===== config.mk =====
export PLATFORM = ihp-sg13g2
export DESIGN_NAME = mul_ctrl_flat
export DESIGN_NICKNAME = d
export VERILOG_FILES = /design/src/rtl/mul_ctrl_if.sv /design/src/rtl/mul_ctrl.sv /design/src/flat_wrapper.sv
export SDC_FILE = /design/constraint.sdc
export NUM_CORES = 1
export LEC_CHECK = 0
export ABC_AREA = 0
export BUFFER_PORTS_ARGS = -buffer_cell sg13g2_buf_4
export CORE_AREA = 18 18 245 248
export CTS_CLUSTER_SIZE = 6
export DETAILED_ROUTE_END_ITERATION = 7
export DIE_AREA = 0 0 263 266
export REMOVE_ABC_BUFFERS = 1
export SLEW_MARGIN = 40
export SYNTH_ARGS = -nofsm -noshare
export SYNTH_HDL_FRONTEND = slang
export SYNTH_SLANG_ARGS = --single-unit

===== constraint.sdc =====
create_clock -name clk -period 1.2 [get_ports clk]
set_input_delay 0.12 -clock clk [delete_from_list [all_inputs] [get_ports clk]]
set_output_delay 0.12 -clock clk [all_outputs]
set_load 0.01 [all_outputs]

===== src/rtl/mul_ctrl_if.sv =====
// Execute/multiplier/writeback signal bundle for the M-extension multiply controller.
// The controller connects through the slave modport; the surrounding pipeline drives the master side.
interface mul_ctrl_if;
  logic        ex_valid;
  logic        ex_ready;
  logic [1:0]  ex_op;
  logic        ex_word;
  logic [63:0] rs1;
  logic [63:0] rs2;
  logic [4:0]  rd;
  logic        flush;

  logic        mul_req_valid;
  logic        mul_block;
  logic [63:0] mul_op_1;
  logic [63:0] mul_op_2;
  logic        mul_sign_op_1;
  logic        mul_sign_op_2;
  logic [63:0] mul_result_l;
  logic [63:0] mul_result_h;
  logic        mul_valid;

  logic        wb_valid;
  logic        wb_ready;
  logic [63:0] wb_data;
  logic [4:0]  wb_rd;

  modport slave (
    input  ex_valid, ex_op, ex_word, rs1, rs2, rd, flush,
    input  mul_result_l, mul_result_h, mul_valid, wb_ready,
    output ex_ready, mul_req_valid, mul_block, mul_op_1, mul_op_2,
    output mul_sign_op_1, mul_sign_op_2, wb_valid, wb_data, wb_rd
  );

  modport master (
    output ex_valid, ex_op, ex_word, rs1, rs2, rd, flush,
    output mul_result_l, mul_result_h, mul_valid, wb_ready,
    input  ex_ready, mul_req_valid, mul_block, mul_op_1, mul_op_2,
    input  mul_sign_op_1, mul_sign_op_2, wb_valid, wb_data, wb_rd
  );
endinterface


===== src/rtl/mul_ctrl.sv =====
// Sequences one MUL/MULH/MULHSU/MULHU/MULW operation through an external multiplier.
// state | meaning
// IDLE  | ready for a new operation
// ISSUE | one-cycle multiplier request
// WAIT  | counting cycles until the product (or watchdog) arrives
// DONE  | result held on the writeback port until taken
module mul_ctrl #(
  parameter int LAT = 9,
  parameter int WDT = 15
) (
  input logic clk,
  input logic rst_n,
  mul_ctrl_if.slave bus
);
  localparam int CW = $clog2(WDT + 1) + 1;
  localparam logic [CW-1:0] LAT_M1 = CW'(LAT - 1);
  localparam logic [CW-1:0] WDT_C  = CW'(WDT);

  typedef enum logic [1:0] {IDLE, ISSUE, WAIT, DONE} state_t;

  state_t        state, state_nx;
  logic [CW-1:0] cnt;
  logic [1:0]    op_q;
  logic          word_q;
  logic [63:0]   op_1_q, op_2_q, wb_data_q;
  logic          sign_1_q, sign_2_q;
  logic [4:0]    wb_rd_q;

  logic          accept, zero_op, capture, timeout, word_fmt;
  logic          req, block;
  logic [63:0]   op_1_fmt, op_2_fmt, result_sel;
  logic          sign_1_fmt, sign_2_fmt;

  assign accept   = bus.ex_valid & (state == IDLE) & ~bus.flush;
  assign zero_op  = (bus.rs1 == 64'd0) | (bus.rs2 == 64'd0);
  assign word_fmt = bus.ex_word & (bus.ex_op == 2'b00);
  assign capture  = (state == WAIT) & ~bus.flush & bus.mul_valid & (cnt >= LAT_M1);
  assign timeout  = (state == WAIT) & ~bus.flush & ~capture & (cnt >= WDT_C);

  always_comb begin
    op_1_fmt   = bus.rs1;
    op_2_fmt   = bus.rs2;
    sign_1_fmt = 1'b0;
    sign_2_fmt = 1'b0;
    if (word_fmt) begin
      op_1_fmt   = {{32{bus.rs1[31]}}, bus.rs1[31:0]};
      op_2_fmt   = {{32{bus.rs2[31]}}, bus.rs2[31:0]};
      sign_1_fmt = 1'b1;
      sign_2_fmt = 1'b1;
    end else begin
      case (bus.ex_op)
        2'b01: begin sign_1_fmt = 1'b1; sign_2_fmt = 1'b1; end
        2'b10: sign_1_fmt = 1'b1;
        default: ;
      endcase
    end
  end

  always_comb begin
    if (word_q)             result_sel = {{32{bus.mul_result_l[31]}}, bus.mul_result_l[31:0]};
    else if (op_q == 2'b00) result_sel = bus.mul_result_l;
    else                    result_sel = bus.mul_result_h;
  end

  always_ff @(posedge clk or negedge rst_n) begin
    if (!rst_n) state <= IDLE;
    else        state <= state_nx;
  end

  always_comb begin
    state_nx = state;
    req      = 1'b0;
    block    = 1'b0;
    case (state)
      IDLE:  if (accept) state_nx = zero_op ? DONE : ISSUE;
      ISSUE: begin
        if (bus.flush) begin
          block    = 1'b1;
          state_nx = IDLE;
        end else begin
          req      = 1'b1;
          state_nx = WAIT;
        end
      end
      WAIT: begin
        if (bus.flush) begin
          block    = 1'b1;
          state_nx = IDLE;
        end else if (capture) begin
          state_nx = DONE;
        end else if (timeout) begin
          block    = 1'b1;
          state_nx = DONE;
        end
      end
      DONE:  if (bus.flush || bus.wb_ready) state_nx = IDLE;
      default: state_nx = IDLE;
    endcase
  end

  // WAIT cycle counter: 1 in the first WAIT cycle, cleared everywhere else.
  always_ff @(posedge clk or negedge rst_n) begin
    if (!rst_n)                 cnt <= '0;
    else if (state_nx == WAIT)  cnt <= (state == WAIT) ? cnt + 1'b1 : CW'(1);
    else                        cnt <= '0;
  end

  always_ff @(posedge clk or negedge rst_n) begin
    if (!rst_n) begin
      op_q      <= 2'b00;
      word_q    <= 1'b0;
      op_1_q    <= '0;
      op_2_q    <= '0;
      sign_1_q  <= 1'b0;
      sign_2_q  <= 1'b0;
      wb_data_q <= '0;
      wb_rd_q   <= '0;
    end else begin
      if (accept) begin
        op_q     <= bus.ex_op;
        word_q   <= word_fmt;
        op_1_q   <= op_1_fmt;
        op_2_q   <= op_2_fmt;
        sign_1_q <= sign_1_fmt;
        sign_2_q <= sign_2_fmt;
        wb_rd_q  <= bus.rd;
        if (zero_op) wb_data_q <= '0;
      end
      if (capture)      wb_data_q <= result_sel;
      else if (timeout) wb_data_q <= '0;
    end
  end

  assign bus.ex_ready      = (state == IDLE);
  assign bus.mul_req_valid = req;
  assign bus.mul_block     = block;
  assign bus.mul_op_1      = op_1_q;
  assign bus.mul_op_2      = op_2_q;
  assign bus.mul_sign_op_1 = sign_1_q;
  assign bus.mul_sign_op_2 = sign_2_q;
  assign bus.wb_valid      = (state == DONE);
  assign bus.wb_data       = wb_data_q;
  assign bus.wb_rd         = wb_rd_q;
endmodule

===== src/flat_wrapper.sv =====
// flat-port wrapper written by rule: the top's interface ports become plain ports
module mul_ctrl_flat 
#(
  parameter int LAT = 9,
  parameter int WDT = 15
)
  (clk, rst_n, bus_ex_valid, bus_ex_op, bus_ex_word, bus_rs1, bus_rs2, bus_rd, bus_flush, bus_mul_result_l, bus_mul_result_h, bus_mul_valid, bus_wb_ready, bus_ex_ready, bus_mul_req_valid, bus_mul_block, bus_mul_op_1, bus_mul_op_2, bus_mul_sign_op_1, bus_mul_sign_op_2, bus_wb_valid, bus_wb_data, bus_wb_rd);
  mul_ctrl_if bus_i ();
  input logic clk;
  input logic rst_n;
  input wire logic [$bits(bus_i.ex_valid)-1:0] bus_ex_valid;
  input wire logic [$bits(bus_i.ex_op)-1:0] bus_ex_op;
  input wire logic [$bits(bus_i.ex_word)-1:0] bus_ex_word;
  input wire logic [$bits(bus_i.rs1)-1:0] bus_rs1;
  input wire logic [$bits(bus_i.rs2)-1:0] bus_rs2;
  input wire logic [$bits(bus_i.rd)-1:0] bus_rd;
  input wire logic [$bits(bus_i.flush)-1:0] bus_flush;
  input wire logic [$bits(bus_i.mul_result_l)-1:0] bus_mul_result_l;
  input wire logic [$bits(bus_i.mul_result_h)-1:0] bus_mul_result_h;
  input wire logic [$bits(bus_i.mul_valid)-1:0] bus_mul_valid;
  input wire logic [$bits(bus_i.wb_ready)-1:0] bus_wb_ready;
  output wire logic [$bits(bus_i.ex_ready)-1:0] bus_ex_ready;
  output wire logic [$bits(bus_i.mul_req_valid)-1:0] bus_mul_req_valid;
  output wire logic [$bits(bus_i.mul_block)-1:0] bus_mul_block;
  output wire logic [$bits(bus_i.mul_op_1)-1:0] bus_mul_op_1;
  output wire logic [$bits(bus_i.mul_op_2)-1:0] bus_mul_op_2;
  output wire logic [$bits(bus_i.mul_sign_op_1)-1:0] bus_mul_sign_op_1;
  output wire logic [$bits(bus_i.mul_sign_op_2)-1:0] bus_mul_sign_op_2;
  output wire logic [$bits(bus_i.wb_valid)-1:0] bus_wb_valid;
  output wire logic [$bits(bus_i.wb_data)-1:0] bus_wb_data;
  output wire logic [$bits(bus_i.wb_rd)-1:0] bus_wb_rd;
  assign bus_i.ex_valid = bus_ex_valid;
  assign bus_i.ex_op = bus_ex_op;
  assign bus_i.ex_word = bus_ex_word;
  assign bus_i.rs1 = bus_rs1;
  assign bus_i.rs2 = bus_rs2;
  assign bus_i.rd = bus_rd;
  assign bus_i.flush = bus_flush;
  assign bus_i.mul_result_l = bus_mul_result_l;
  assign bus_i.mul_result_h = bus_mul_result_h;
  assign bus_i.mul_valid = bus_mul_valid;
  assign bus_i.wb_ready = bus_wb_ready;
  assign bus_ex_ready = bus_i.ex_ready;
  assign bus_mul_req_valid = bus_i.mul_req_valid;
  assign bus_mul_block = bus_i.mul_block;
  assign bus_mul_op_1 = bus_i.mul_op_1;
  assign bus_mul_op_2 = bus_i.mul_op_2;
  assign bus_mul_sign_op_1 = bus_i.mul_sign_op_1;
  assign bus_mul_sign_op_2 = bus_i.mul_sign_op_2;
  assign bus_wb_valid = bus_i.wb_valid;
  assign bus_wb_data = bus_i.wb_data;
  assign bus_wb_rd = bus_i.wb_rd;
  mul_ctrl #(.LAT(LAT), .WDT(WDT)) u_core (.clk(clk), .rst_n(rst_n), .bus(bus_i));
endmodule

==> impl_metrics.env, run 1 <==
export IMPL_status="completed"
export IMPL_clock_latency_ps=300
export IMPL_ys_types=27
export IMPL_vias_per_cell=5.55
export IMPL_yosys_warnings=1
export IMPL_tap_cells=0
export IMPL_setup_worst_path_start_class="primary input"
export IMPL_setup_ws_ps=12.3
export IMPL_peakVddDrop_v=0.0263
export IMPL_areaGrowthSynthToFinish_pct=66.4
export IMPL_synth_xor_area_share_pct=0.244
export IMPL_coreArea_mm2=0.0514
export IMPL_wl_per_cell_um=32.1
export IMPL_rows=60
export IMPL_initial_core_util_pct=34.7
export IMPL_grt_max_degree=9
export IMPL_die_h_um=266
export IMPL_dp_hpwl_mm=44.0
export IMPL_fin_crit_ps=1190
export IMPL_drv_fanout=0
export IMPL_nNetsFinal=1915
export IMPL_synth_cell_area_mm2=0.0178
export IMPL_numCtsBuffers=44
export IMPL_cts_tree="done"
export IMPL_crit_chain="buf_4, nor4_1, nand4_1, buf_4, or4_1, a21oi_2, buf_8, buf_1, o21ai_1"
export IMPL_critPathSlowestCell="or4_1"
export IMPL_die_area_mm2=0.0700
export IMPL_antenna_found_initial=0
export IMPL_ys_flop_type="dfrbpq_1"
export IMPL_synth_comb_area_leader="multiplexers"
export IMPL_finalSetupViolCount=0
export IMPL_drt_wl_total_mm=53.0
export IMPL_port_buffers=472
export IMPL_final_cell_area_mm2=0.0296
export IMPL_ant_nets=0
export IMPL_drt_iter0_drc=411
export IMPL_place_inst=1578
export IMPL_gp_congestion=0.635
export IMPL_grt_ovfl_total=0
export IMPL_grt_pass1_wl_mm=75.5
export IMPL_static_leakage_power_nw=1670
export IMPL_ys_seq_elements=208
export IMPL_setup_tns_ps=0
export IMPL_instances_no_fill=1649
export IMPL_path_clk_slew_ps=20
export IMPL_dp_slack_ps=-469
export IMPL_drc=0
export IMPL_p_per_area_mw_per_mm2=779
export IMPL_syn_area_per_cell_um2=20.0
export IMPL_grt_usage_pct=9.49
export IMPL_fmax_mhz=842
export IMPL_cp_end_kind="register"
export IMPL_relSlewSlack_pct=87.4
export IMPL_drive_gt1_share_pct=39.5
export IMPL_synthMuxAreaShare_pct=14.0
export IMPL_critPathMaxFanout=5
export IMPL_crit_arrival_ps=1360
export IMPL_hold_violations=0
export IMPL_synth_compound_area_share_pct=13.1
export IMPL_post_route_period_util_pct=99.0
export IMPL_fp_dieW_um=263
export IMPL_drv_slew=0
export IMPL_cts_sinks=208
export IMPL_drt_pass1_iterations=4
export IMPL_synth_seq_area_share_pct=57.2
export IMPL_pin_count=473
export IMPL_synth_simple_area_share_pct=11.6
export IMPL_critical_path_class="primary input to register"
export IMPL_syn_inst=889
export IMPL_slowest_delay_ps=260
export IMPL_clockBufferDepth=3
export IMPL_maxCapViolCount=0
export IMPL_total_power_mw=23.1
export IMPL_place_area_mm2=0.0267
export IMPL_grt_pass1_vias=10127
export IMPL_cpMostUsedCell="buf_4"
export IMPL_vias=9151
export IMPL_crit_required_ps=1370
export IMPL_hp_class="primary input to register"
export IMPL_tightest_slew_ps=316
export IMPL_grt_setup_unrepaired="yes"
export IMPL_clockRootBuffer="buf_8"
export IMPL_fin_worst_skew_ps=10.2
export IMPL_diodes=0
export IMPL_cts_htree_levels=3
synthesized netlist by cell type (3+ instances only):
cell | n | area, um^2
buf_1 | 41 | 298
nor4_1 | 35 | 381
inv_1 | 3 | 16.3
nand2_1 | 102 | 740
a21o_1 | 66 | 838
dfrbpq_1 | 208 | 10200
nand2b_1 | 67 | 608
nor2_1 | 10 | 72.6
a21oi_1 | 66 | 599
buf_2 | 20 | 181
nor3_1 | 4 | 36.3
mux2_1 | 137 | 2490
o21ai_1 | 97 | 880
buf_8 | 7 | 165
nand4_1 | 8 | 87.1
nor2b_1 | 3 | 27.2
registers in the layout, summed over array words and instances, names as in the netlist:
| name | cells |
|---|---|
| u_core.op_q | 2 |
| u_core.bus.mul_sign_op_1 | 1 |
| u_core.bus.wb_rd | 5 |
| u_core.bus.mul_op_1 | 64 |
| u_core.word_q | 1 |
| u_core.state | 2 |
| u_core.cnt | 4 |
| u_core.bus.mul_op_2 | 64 |
| u_core.bus.mul_sign_op_2 | 1 |
| u_core.bus.wb_data | 64 |
metrics by stage:
step                      util (%)  hold slack [ps]
final                         57.7             27.7
after global routing          57.7           0.0874
after CTS                     56.8            0.398
after detailed placement      52.0              289
after global placement        51.9              285
after floorplan                  -              179
final timing paths:
| path | slack (ps) | from | to | cells past startpoint |
|---|---|---|---|---|
| setup / recovery | 10 | bus_rs1[18] | u_core.bus.wb_data[54] | 9 |
| hold / removal | 30 | bus_rs2[12] | u_core.bus.mul_op_2[12] | 2 |
| setup reg to reg | 20 | u_core.state[0] | u_core.bus.mul_op_2[37] | 9 |
| hold reg to reg | 290 | u_core.bus.wb_data[19] | u_core.bus.wb_data[19] | 2 |
| max in group asynchronous | 680 | rst_n | u_core.bus.mul_op_1[12] | 3 |
| min in group asynchronous | 140 | rst_n | u_core.bus.mul_op_2[57] | 2 |
logic make-up (layout without fill, tap and decap cells):
logic type	Yosys count	in the layout
AO/OA/AOI/OAI	230	230
flip-flops	208	208
AND/OR/NAND/NOR	238	238
multiplexers	137	137
XOR/XNOR	3	3
buffers and inverters	73	833
layout by cell type (no fill, tap or decap), types with 49 or more instances in the layout:
| cell | count |
|---|---|
| buf_4 | 483 |
| dfrbpq_1 | 206 |
| buf_1 | 187 |
| mux2_1 | 137 |
| nand2_1 | 102 |
| o21ai_1 | 97 |
| nand2b_1 | 67 |
| a21o_1 | 66 |
| a21oi_1 | 62 |
| buf_2 | 52 |
| buf_16 | 49 |
repair_timing:
action,in CTS,in global routing
gates cloned,0,0
endpoints found under the hold margin,3,13
setup buffers,2,4
hold buffers,3,13
pin swaps,22,33
gates resized for setup,36,41
endpoints found under the setup margin,78,135
worst max-delay path: cells and delay by family:
family	cells	cell delay [ps]
compound gates	2	220
simple gates	3	590
buf+inv	4	420
per-layer routing:
layer   global-route usage, %  wire length [um]
Metal2                   20.7             25700
Metal3                   17.4             26700
Metal4                  0.163               586
Metal5                      0                 0
layout make-up:
cell class,count,area (um^2)
Clock buffer,49,2030
Clock inverter,1,7.26
Fill cell,2613,21700
Inverter,3,16.3
Multi-Input combinational cell,608,7110
Sequential cell,208,10200
Timing Repair Buffer,780,10300
power by group:
group          switching [mW]  internal, mW  total [mW]
clock network            2.33          5.37        7.70
registers               0.416          10.8        11.2
logic                    1.57          2.64        4.20
Note: power is estimated with default switching activity, not from simulation.
==> run 2: changes to the inputs <==
--- a/config.mk
+++ b/config.mk
@@ -7,10 +7,11 @@
 export LEC_CHECK = 0
 export ABC_AREA = 0
 export BUFFER_PORTS_ARGS = -buffer_cell sg13g2_buf_4
-export CORE_AREA = 18 18 245 248
+export CORE_AREA = 18 18 210 213
 export CTS_CLUSTER_SIZE = 6
 export DETAILED_ROUTE_END_ITERATION = 7
-export DIE_AREA = 0 0 263 266
+export DIE_AREA = 0 0 228 231
+export PLACE_DENSITY = 0.82
 export REMOVE_ABC_BUFFERS = 1
 export SLEW_MARGIN = 40
 export SYNTH_ARGS = -nofsm -noshare
==> run 2 against run 1 <==
The run now ends with setup timing unresolved. Die area down 25%. Non-clock buffer count shrank 15. Critical path depth rose by 1. First-iteration DRC count up 69%. Power grew 0.58%. Utilization rose by 21 points. Final cell count fell by 0.91%. Global-route usage increased by 4.5 points. Sequential share of layout area is 0.58 points higher. Sequential cell count unchanged. Combinational power is essentially flat. Critical endpoint is now u_core.bus.wb_data[49]. Highest routed layer is now Metal5.
==> impl_metrics.env, run 2 (synthesis results as in run 1) <==
export IMPL_fin_crit_ps=1220
export IMPL_numCtsBuffers=44
export IMPL_total_power_mw=23.2
export IMPL_areaGrowthSynthToFinish_pct=63.7
export IMPL_setup_worst_path_start_class="primary input"
export IMPL_initial_core_util_pct=48.2
export IMPL_maxCapViolCount=0
export IMPL_fin_worst_skew_ps=5.17
export IMPL_path_clk_slew_ps=20
export IMPL_metal2_usage_pct=35.1
export IMPL_hold_violations=0
export IMPL_cp_end_kind="register"
export IMPL_cts_tree="done"
export IMPL_coreArea_mm2=0.0369
export IMPL_drt_pass1_iterations=5
export IMPL_grt_pass1_vias=10179
export IMPL_fillers=1293
export IMPL_pin_count=473
export IMPL_violations="setup timing"
export IMPL_peakVddDrop_v=0.0268
export IMPL_grt_max_degree=9
export IMPL_vias_per_cell=6.06
export IMPL_port_buffers=472
export IMPL_finalSetupViolCount=13
export IMPL_clockRootBuffer="buf_8"
export IMPL_hold_start="bus_rs1[30]"
export IMPL_grt_setup_unrepaired="yes"
export IMPL_critPathSlowestCell="nand4_1"
export IMPL_slowest_delay_ps=240
export IMPL_tightest_slew_ps=304
export IMPL_relSlewSlack_pct=87.9
export IMPL_cts_sinks=208
export IMPL_clockBufferDepth=3
export IMPL_die_h_um=231
export IMPL_antenna_found_initial=0
export IMPL_drv_slew=0
export IMPL_use_metal3_pct=21.9
export IMPL_final_common_cell="buf_4"
export IMPL_wl_per_cell_um=35.8
export IMPL_grtUsagemetal4_pct=0.171
export IMPL_rr_startpoint="u_core.op_q[0]"
export IMPL_clock_latency_ps=300
export IMPL_grt_ovfl_total=0
export IMPL_grt_pass1_wl_mm=83.2
export IMPL_p_seq_share_pct=48.4
export IMPL_p_int_mw=18.7
export IMPL_fp_dieW_um=228
export IMPL_die_area_mm2=0.0527
export IMPL_static_leakage_power_nw=836
export IMPL_fmax_mhz=817
export IMPL_ff_latch_area_mm2=0.0102
export IMPL_drive_gt1_share_pct=38.9
export IMPL_ant_nets=0
export IMPL_crit_required_ps=1360
export IMPL_nNetsFinal=1900
export IMPL_p_per_area_mw_per_mm2=797
export IMPL_grt_usage_pct=14.0
export IMPL_timing_rr_end="u_core.bus.wb_data[48]"
export IMPL_hp_class="primary input to register"
export IMPL_drt_iter0_drc=693
export IMPL_clockPowerShare_pct=33.6
export IMPL_rrSetupSlack_ps=20
export IMPL_setup_ws_ps=-23.3
export IMPL_holdPathStages=2
export IMPL_total_switching_power_mw=4.56
export IMPL_drt_wl_total_mm=58.5
export IMPL_drv_fanout=0
export IMPL_status="finished with violations"
export IMPL_p_comb_share_pct=18.0
export IMPL_post_route_period_util_pct=102
export IMPL_hold_end="u_core.bus.mul_op_1[30]"
export IMPL_crit_arrival_ps=1390
export IMPL_gr_max_usage_layer="Metal2"
export IMPL_critical_path_class="primary input to register"
export IMPL_gp_congestion=0.639
export IMPL_multi_input_area_mm2=0.00704
export IMPL_crit_chain="buf_8, nor4_2, nand4_1, buf_2, or4_1, a21oi_2, buf_8, buf_16, buf_16, o21ai_1"
export IMPL_layout_common_cells="buf_4, dfrbpq_1, buf_1"
export IMPL_tap_cells=0
export IMPL_cts_htree_levels=3
export IMPL_p_sw_share_pct=19.7
export IMPL_rr_worst_depth=6
export IMPL_drc=0
export IMPL_vias=9901
export IMPL_dp_hpwl_mm=43.3
export IMPL_diodes=0
export IMPL_whs_ps=28.1
export IMPL_rows=51
export IMPL_critPathMaxFanout=7
[run 2: cell types whose count changed in the layout (fill, tap and decap cells not counted), sizes merged]
cell         change
dlygate4sd3     -11
buf              -4
[run 2: final cells by class]
| type | instances | share of cell area (%) |
|---|---|---|
| inverters | 3 | 0.0560 |
| clock buffers | 49 | 6.95 |
| multi-input cells | 608 | 24.1 |
| repair buffers | 765 | 33.9 |
| flip-flops and latches | 208 | 35.0 |
| clock inverters | 1 | 0.0249 |
[run 2: repair_timing]
item	in CTS	in global routing
hold buffers	0	5
resized for setup	18	56
endpoints found under the setup margin	63	138
setup buffers	1	4
endpoints found under the hold margin	0	5
pin swaps	8	47
[run 2: worst max-delay path by stage]
stage	slack (ps)	to	depth (start not counted)	start
detailed placement	-440	u_core.bus.wb_data[11]	10	bus_rs2[5]
finish	-20	u_core.bus.wb_data[49]	10	bus_rs2[17]
CTS	-30	u_core.bus.wb_data[20]	10	bus_rs2[8]
floorplan	-6670	u_core.state[1]	4	u_core.state[1]
global placement	-400	u_core.state[1]	10	bus_rs2[5]
global route	-100	u_core.bus.wb_data[49]	10	bus_rs2[17]
[run 2: worst max-delay path, delay by kind of cell]
family | cells | cell delay [ps]
buffers and inverters | 5 | 460
AO/OA/AOI/OAI | 2 | 150
AND/OR/NAND/NOR | 3 | 640
[run 2: power by group through the flow]
stage               clock network (mW)  registers, mW  logic (mW)
floorplan                            0           11.4        1.59
global placement                     0           11.2        3.94
detailed placement                   0           11.2        4.01
CTS                               7.72           11.2        4.09
global route                      8.10           11.3        4.40
finish                            7.79           11.2        4.18
[run 2: layer usage]
metal / vias to the layer above / routed length [um]
Metal5: - / 12
Metal4: 2 / 2680
Metal3: 392 / 25700
Metal2: 4708 / 30100
Metal1: 4799 / -
[run 2: metrics by stage]
step	instances	worst slack, ps	utilization [%]	setup TNS, ps	instance area, um^2
floorplan	819	-6670	-	-1038580	17100
global placement	1572	-402	71.5	-21890	26400
finish	1634	-23.3	79.0	-107	29200
CTS	1625	-34.6	77.5	-428	28600
global route	1634	-99.2	79.0	-3950	29200
detailed placement	1575	-441	71.6	-23550	26400
==> run 3: changes to the inputs <==
--- a/config.mk
+++ b/config.mk
@@ -7,11 +7,11 @@
 export LEC_CHECK = 0
 export ABC_AREA = 0
 export BUFFER_PORTS_ARGS = -buffer_cell sg13g2_buf_4
-export CORE_AREA = 18 18 210 213
+export CORE_AREA = 18 18 169 247
 export CTS_CLUSTER_SIZE = 6
 export DETAILED_ROUTE_END_ITERATION = 7
-export DIE_AREA = 0 0 228 231
-export PLACE_DENSITY = 0.82
+export DIE_AREA = 0 0 187 265
+export PLACE_DENSITY = 0.87
 export REMOVE_ABC_BUFFERS = 1
 export SLEW_MARGIN = 40
 export SYNTH_ARGS = -nofsm -noshare
==> constraint.sdc (replaced) <==
create_clock -name clk -period 1.57 [get_ports clk]
set_input_delay 0.157 -clock clk [delete_from_list [all_inputs] [get_ports clk]]
set_output_delay 0.157 -clock clk [all_outputs]
set_load 0.01 [all_outputs]
==> run 3 against run 2 <==
The flow now finishes without violations. Critical path depth shrank 3. Non-clock buffer count is 130 lower. Clock skew rose by 7.3 ps. Hold slack improved by 21 ps. Power down 25%.
==> impl_metrics.env, run 3 (synthesis results as in run 1) <==
export IMPL_status="completed"
export IMPL_critical_path_class="register to register"
export IMPL_drc=0
export IMPL_crit_arrival_ps=1560
export IMPL_critPathMaxFanout=8
export IMPL_areaGrowthSynthToFinish_pct=53.9
export IMPL_gp_congestion=0.626
export IMPL_drt_wl_total_mm=52.1
export IMPL_total_switching_power_mw=3.28
export IMPL_fillers=1198
export IMPL_endpoint="u_core.bus.wb_data[46]"
export IMPL_layout_common_cells="buf_4, dfrbpq_1, mux2_1"
export IMPL_crit_chain="nand2b_1, nor4_2, and2_1, buf_2, buf_1, o21ai_1, o21ai_1"
export IMPL_relSlewSlack_pct=84.3
export IMPL_place_inst=1454
export IMPL_static_leakage_power_nw=731
export IMPL_clockPowerShare_pct=33.6
export IMPL_fin_crit_ps=1410
export IMPL_rrSetupSlack_ps=160
export IMPL_drt_iter0_drc=482
export IMPL_critPathTopFamily="simple AND/OR/NAND/NOR gates"
export IMPL_grt_pass1_wl_mm=74.9
export IMPL_tightest_slew_ps=395
export IMPL_slowest_delay_ps=240
export IMPL_drv_slew=0
export IMPL_p_comb_share_pct=17.3
export IMPL_p_int_mw=14.2
export IMPL_p_per_area_mw_per_mm2=636
export IMPL_die_area_mm2=0.0496
export IMPL_nNetsFinal=1770
export IMPL_port_buffers=472
export IMPL_antenna_found_initial=0
export IMPL_timing_rr_end="u_core.bus.wb_data[46]"
export IMPL_grt_usage_pct=13.5
export IMPL_rr_worst_depth=7
export IMPL_cts_htree_levels=3
export IMPL_rr_startpoint="u_core.state[1]"
export IMPL_initial_core_util_pct=52.1
export IMPL_ff_latch_area_mm2=0.0102
export IMPL_ctsHoldBuffers=0
export IMPL_whs_ps=49.4
export IMPL_crit_required_ps=1720
export IMPL_grt_setup_unrepaired="no"
export IMPL_setup_ws_ps=157
export IMPL_multi_input_area_mm2=0.00693
export IMPL_cp_num_buf_inv=2
export IMPL_final_common_cell="buf_4"
export IMPL_setup_tns_ps=0
export IMPL_vias=9097
export IMPL_peakVddDrop_v=0.00762
export IMPL_path_clk_slew_ps=20
export IMPL_grt_pass1_vias=9411
export IMPL_startpoint="u_core.state[1]"
export IMPL_grt_max_degree=9
export IMPL_drv_fanout=0
export IMPL_cpMostUsedCell="o21ai_1"
export IMPL_cts_setup_buffers=0
export IMPL_hold_violations=0
export IMPL_tap_cells=0
export IMPL_post_route_period_util_pct=90.0
export IMPL_coreArea_mm2=0.0342
export IMPL_diodes=0
export IMPL_numCtsBuffers=44
export IMPL_grt_ovfl_total=0
export IMPL_clock_latency_ps=290
export IMPL_cp_end_kind="register"
export IMPL_critPathSlowestCell="and2_1"
export IMPL_dp_slack_ps=-69.8
export IMPL_pin_count=473
export IMPL_rows=60
export IMPL_p_sw_share_pct=18.8
export IMPL_vias_per_cell=6.05
export IMPL_fp_dieW_um=187
export IMPL_hp_class="primary input to register"
export IMPL_finalSetupViolCount=0
export IMPL_p_seq_share_pct=49.1
export IMPL_drt_pass1_iterations=4
export IMPL_maxCapViolCount=0
export IMPL_drive_gt1_share_pct=37.2
export IMPL_fmax_mhz=708
export IMPL_die_h_um=265
export IMPL_clockBufferDepth=3
export IMPL_wl_per_cell_um=34.6
export IMPL_cts_resized_gates=0
export IMPL_dp_hpwl_mm=42.0
export IMPL_cts_sinks=208
export IMPL_instances_no_fill=1504
export IMPL_fin_worst_skew_ps=12.5
export IMPL_setup_worst_path_start_class="register"
export IMPL_cp_depth=7
export IMPL_clockRootBuffer="buf_8"
export IMPL_ant_nets=0
export IMPL_cts_tree="done"
## run 3: final cells by class
type | count | area share (%)
Sequential cell | 208 | 37.2
Timing Repair Buffer | 635 | 30.1
Multi-Input combinational cell | 608 | 25.3
Clock buffer | 49 | 7.39
Inverter | 3 | 0.0596
Clock inverter | 1 | 0.0265
## run 3: worst min-delay path by stage
stage | startpoint | end | slack [ps] | cells after the start
4_1_cts | bus_flush | u_core.cnt[3] | 30 | 2
3_5_place_dp | u_core.bus.wb_data[27] | u_core.bus.wb_data[27] | 290 | 2
3_3_place_gp | u_core.bus.wb_data[51] | u_core.bus.wb_data[51] | 280 | 2
6_report | bus_flush | u_core.cnt[3] | 50 | 2
2_1_floorplan | bus_flush | u_core.cnt[0] | 220 | 1
5_1_grt | bus_rs2[19] | u_core.bus.mul_op_2[19] | 30 | 2
## run 3: power by group through the flow
stage,sequential (mW),clock (mW),combinational (mW)
2_1_floorplan,8.68,0,1.22
3_3_place_gp,8.56,0,2.92
3_5_place_dp,8.59,0,2.98
4_1_cts,8.57,5.87,3.02
5_1_grt,8.63,6.07,3.18
6_report,8.57,5.86,3.01
## run 3: worst register-to-register path, stage by stage, from the launching register on
cell	delay, ps
dfrbpq_1	210
nand2b_1	200
nor4_2	210
and2_1	240
buf_2	130
buf_1	150
o21ai_1	80
o21ai_1	50
## run 3: metrics by stage
step	utilization [%]	power (mW)	instance area [um^2]
final	80.2	17.4	27400
after detailed placement	74.3	11.6	25400
after global placement	74.2	11.5	25400
after global routing	80.2	17.9	27400
after floorplan	-	9.90	17100
after CTS	80.2	17.5	27400
## run 3: metal layers
metal   wire length (um)  track usage, %  up-vias
Metal5                 0               0        -
Metal4              2190           0.859        0
Metal3             22200            19.8      246
Metal2             27700            34.7     4297
Metal1                 -               -     4554
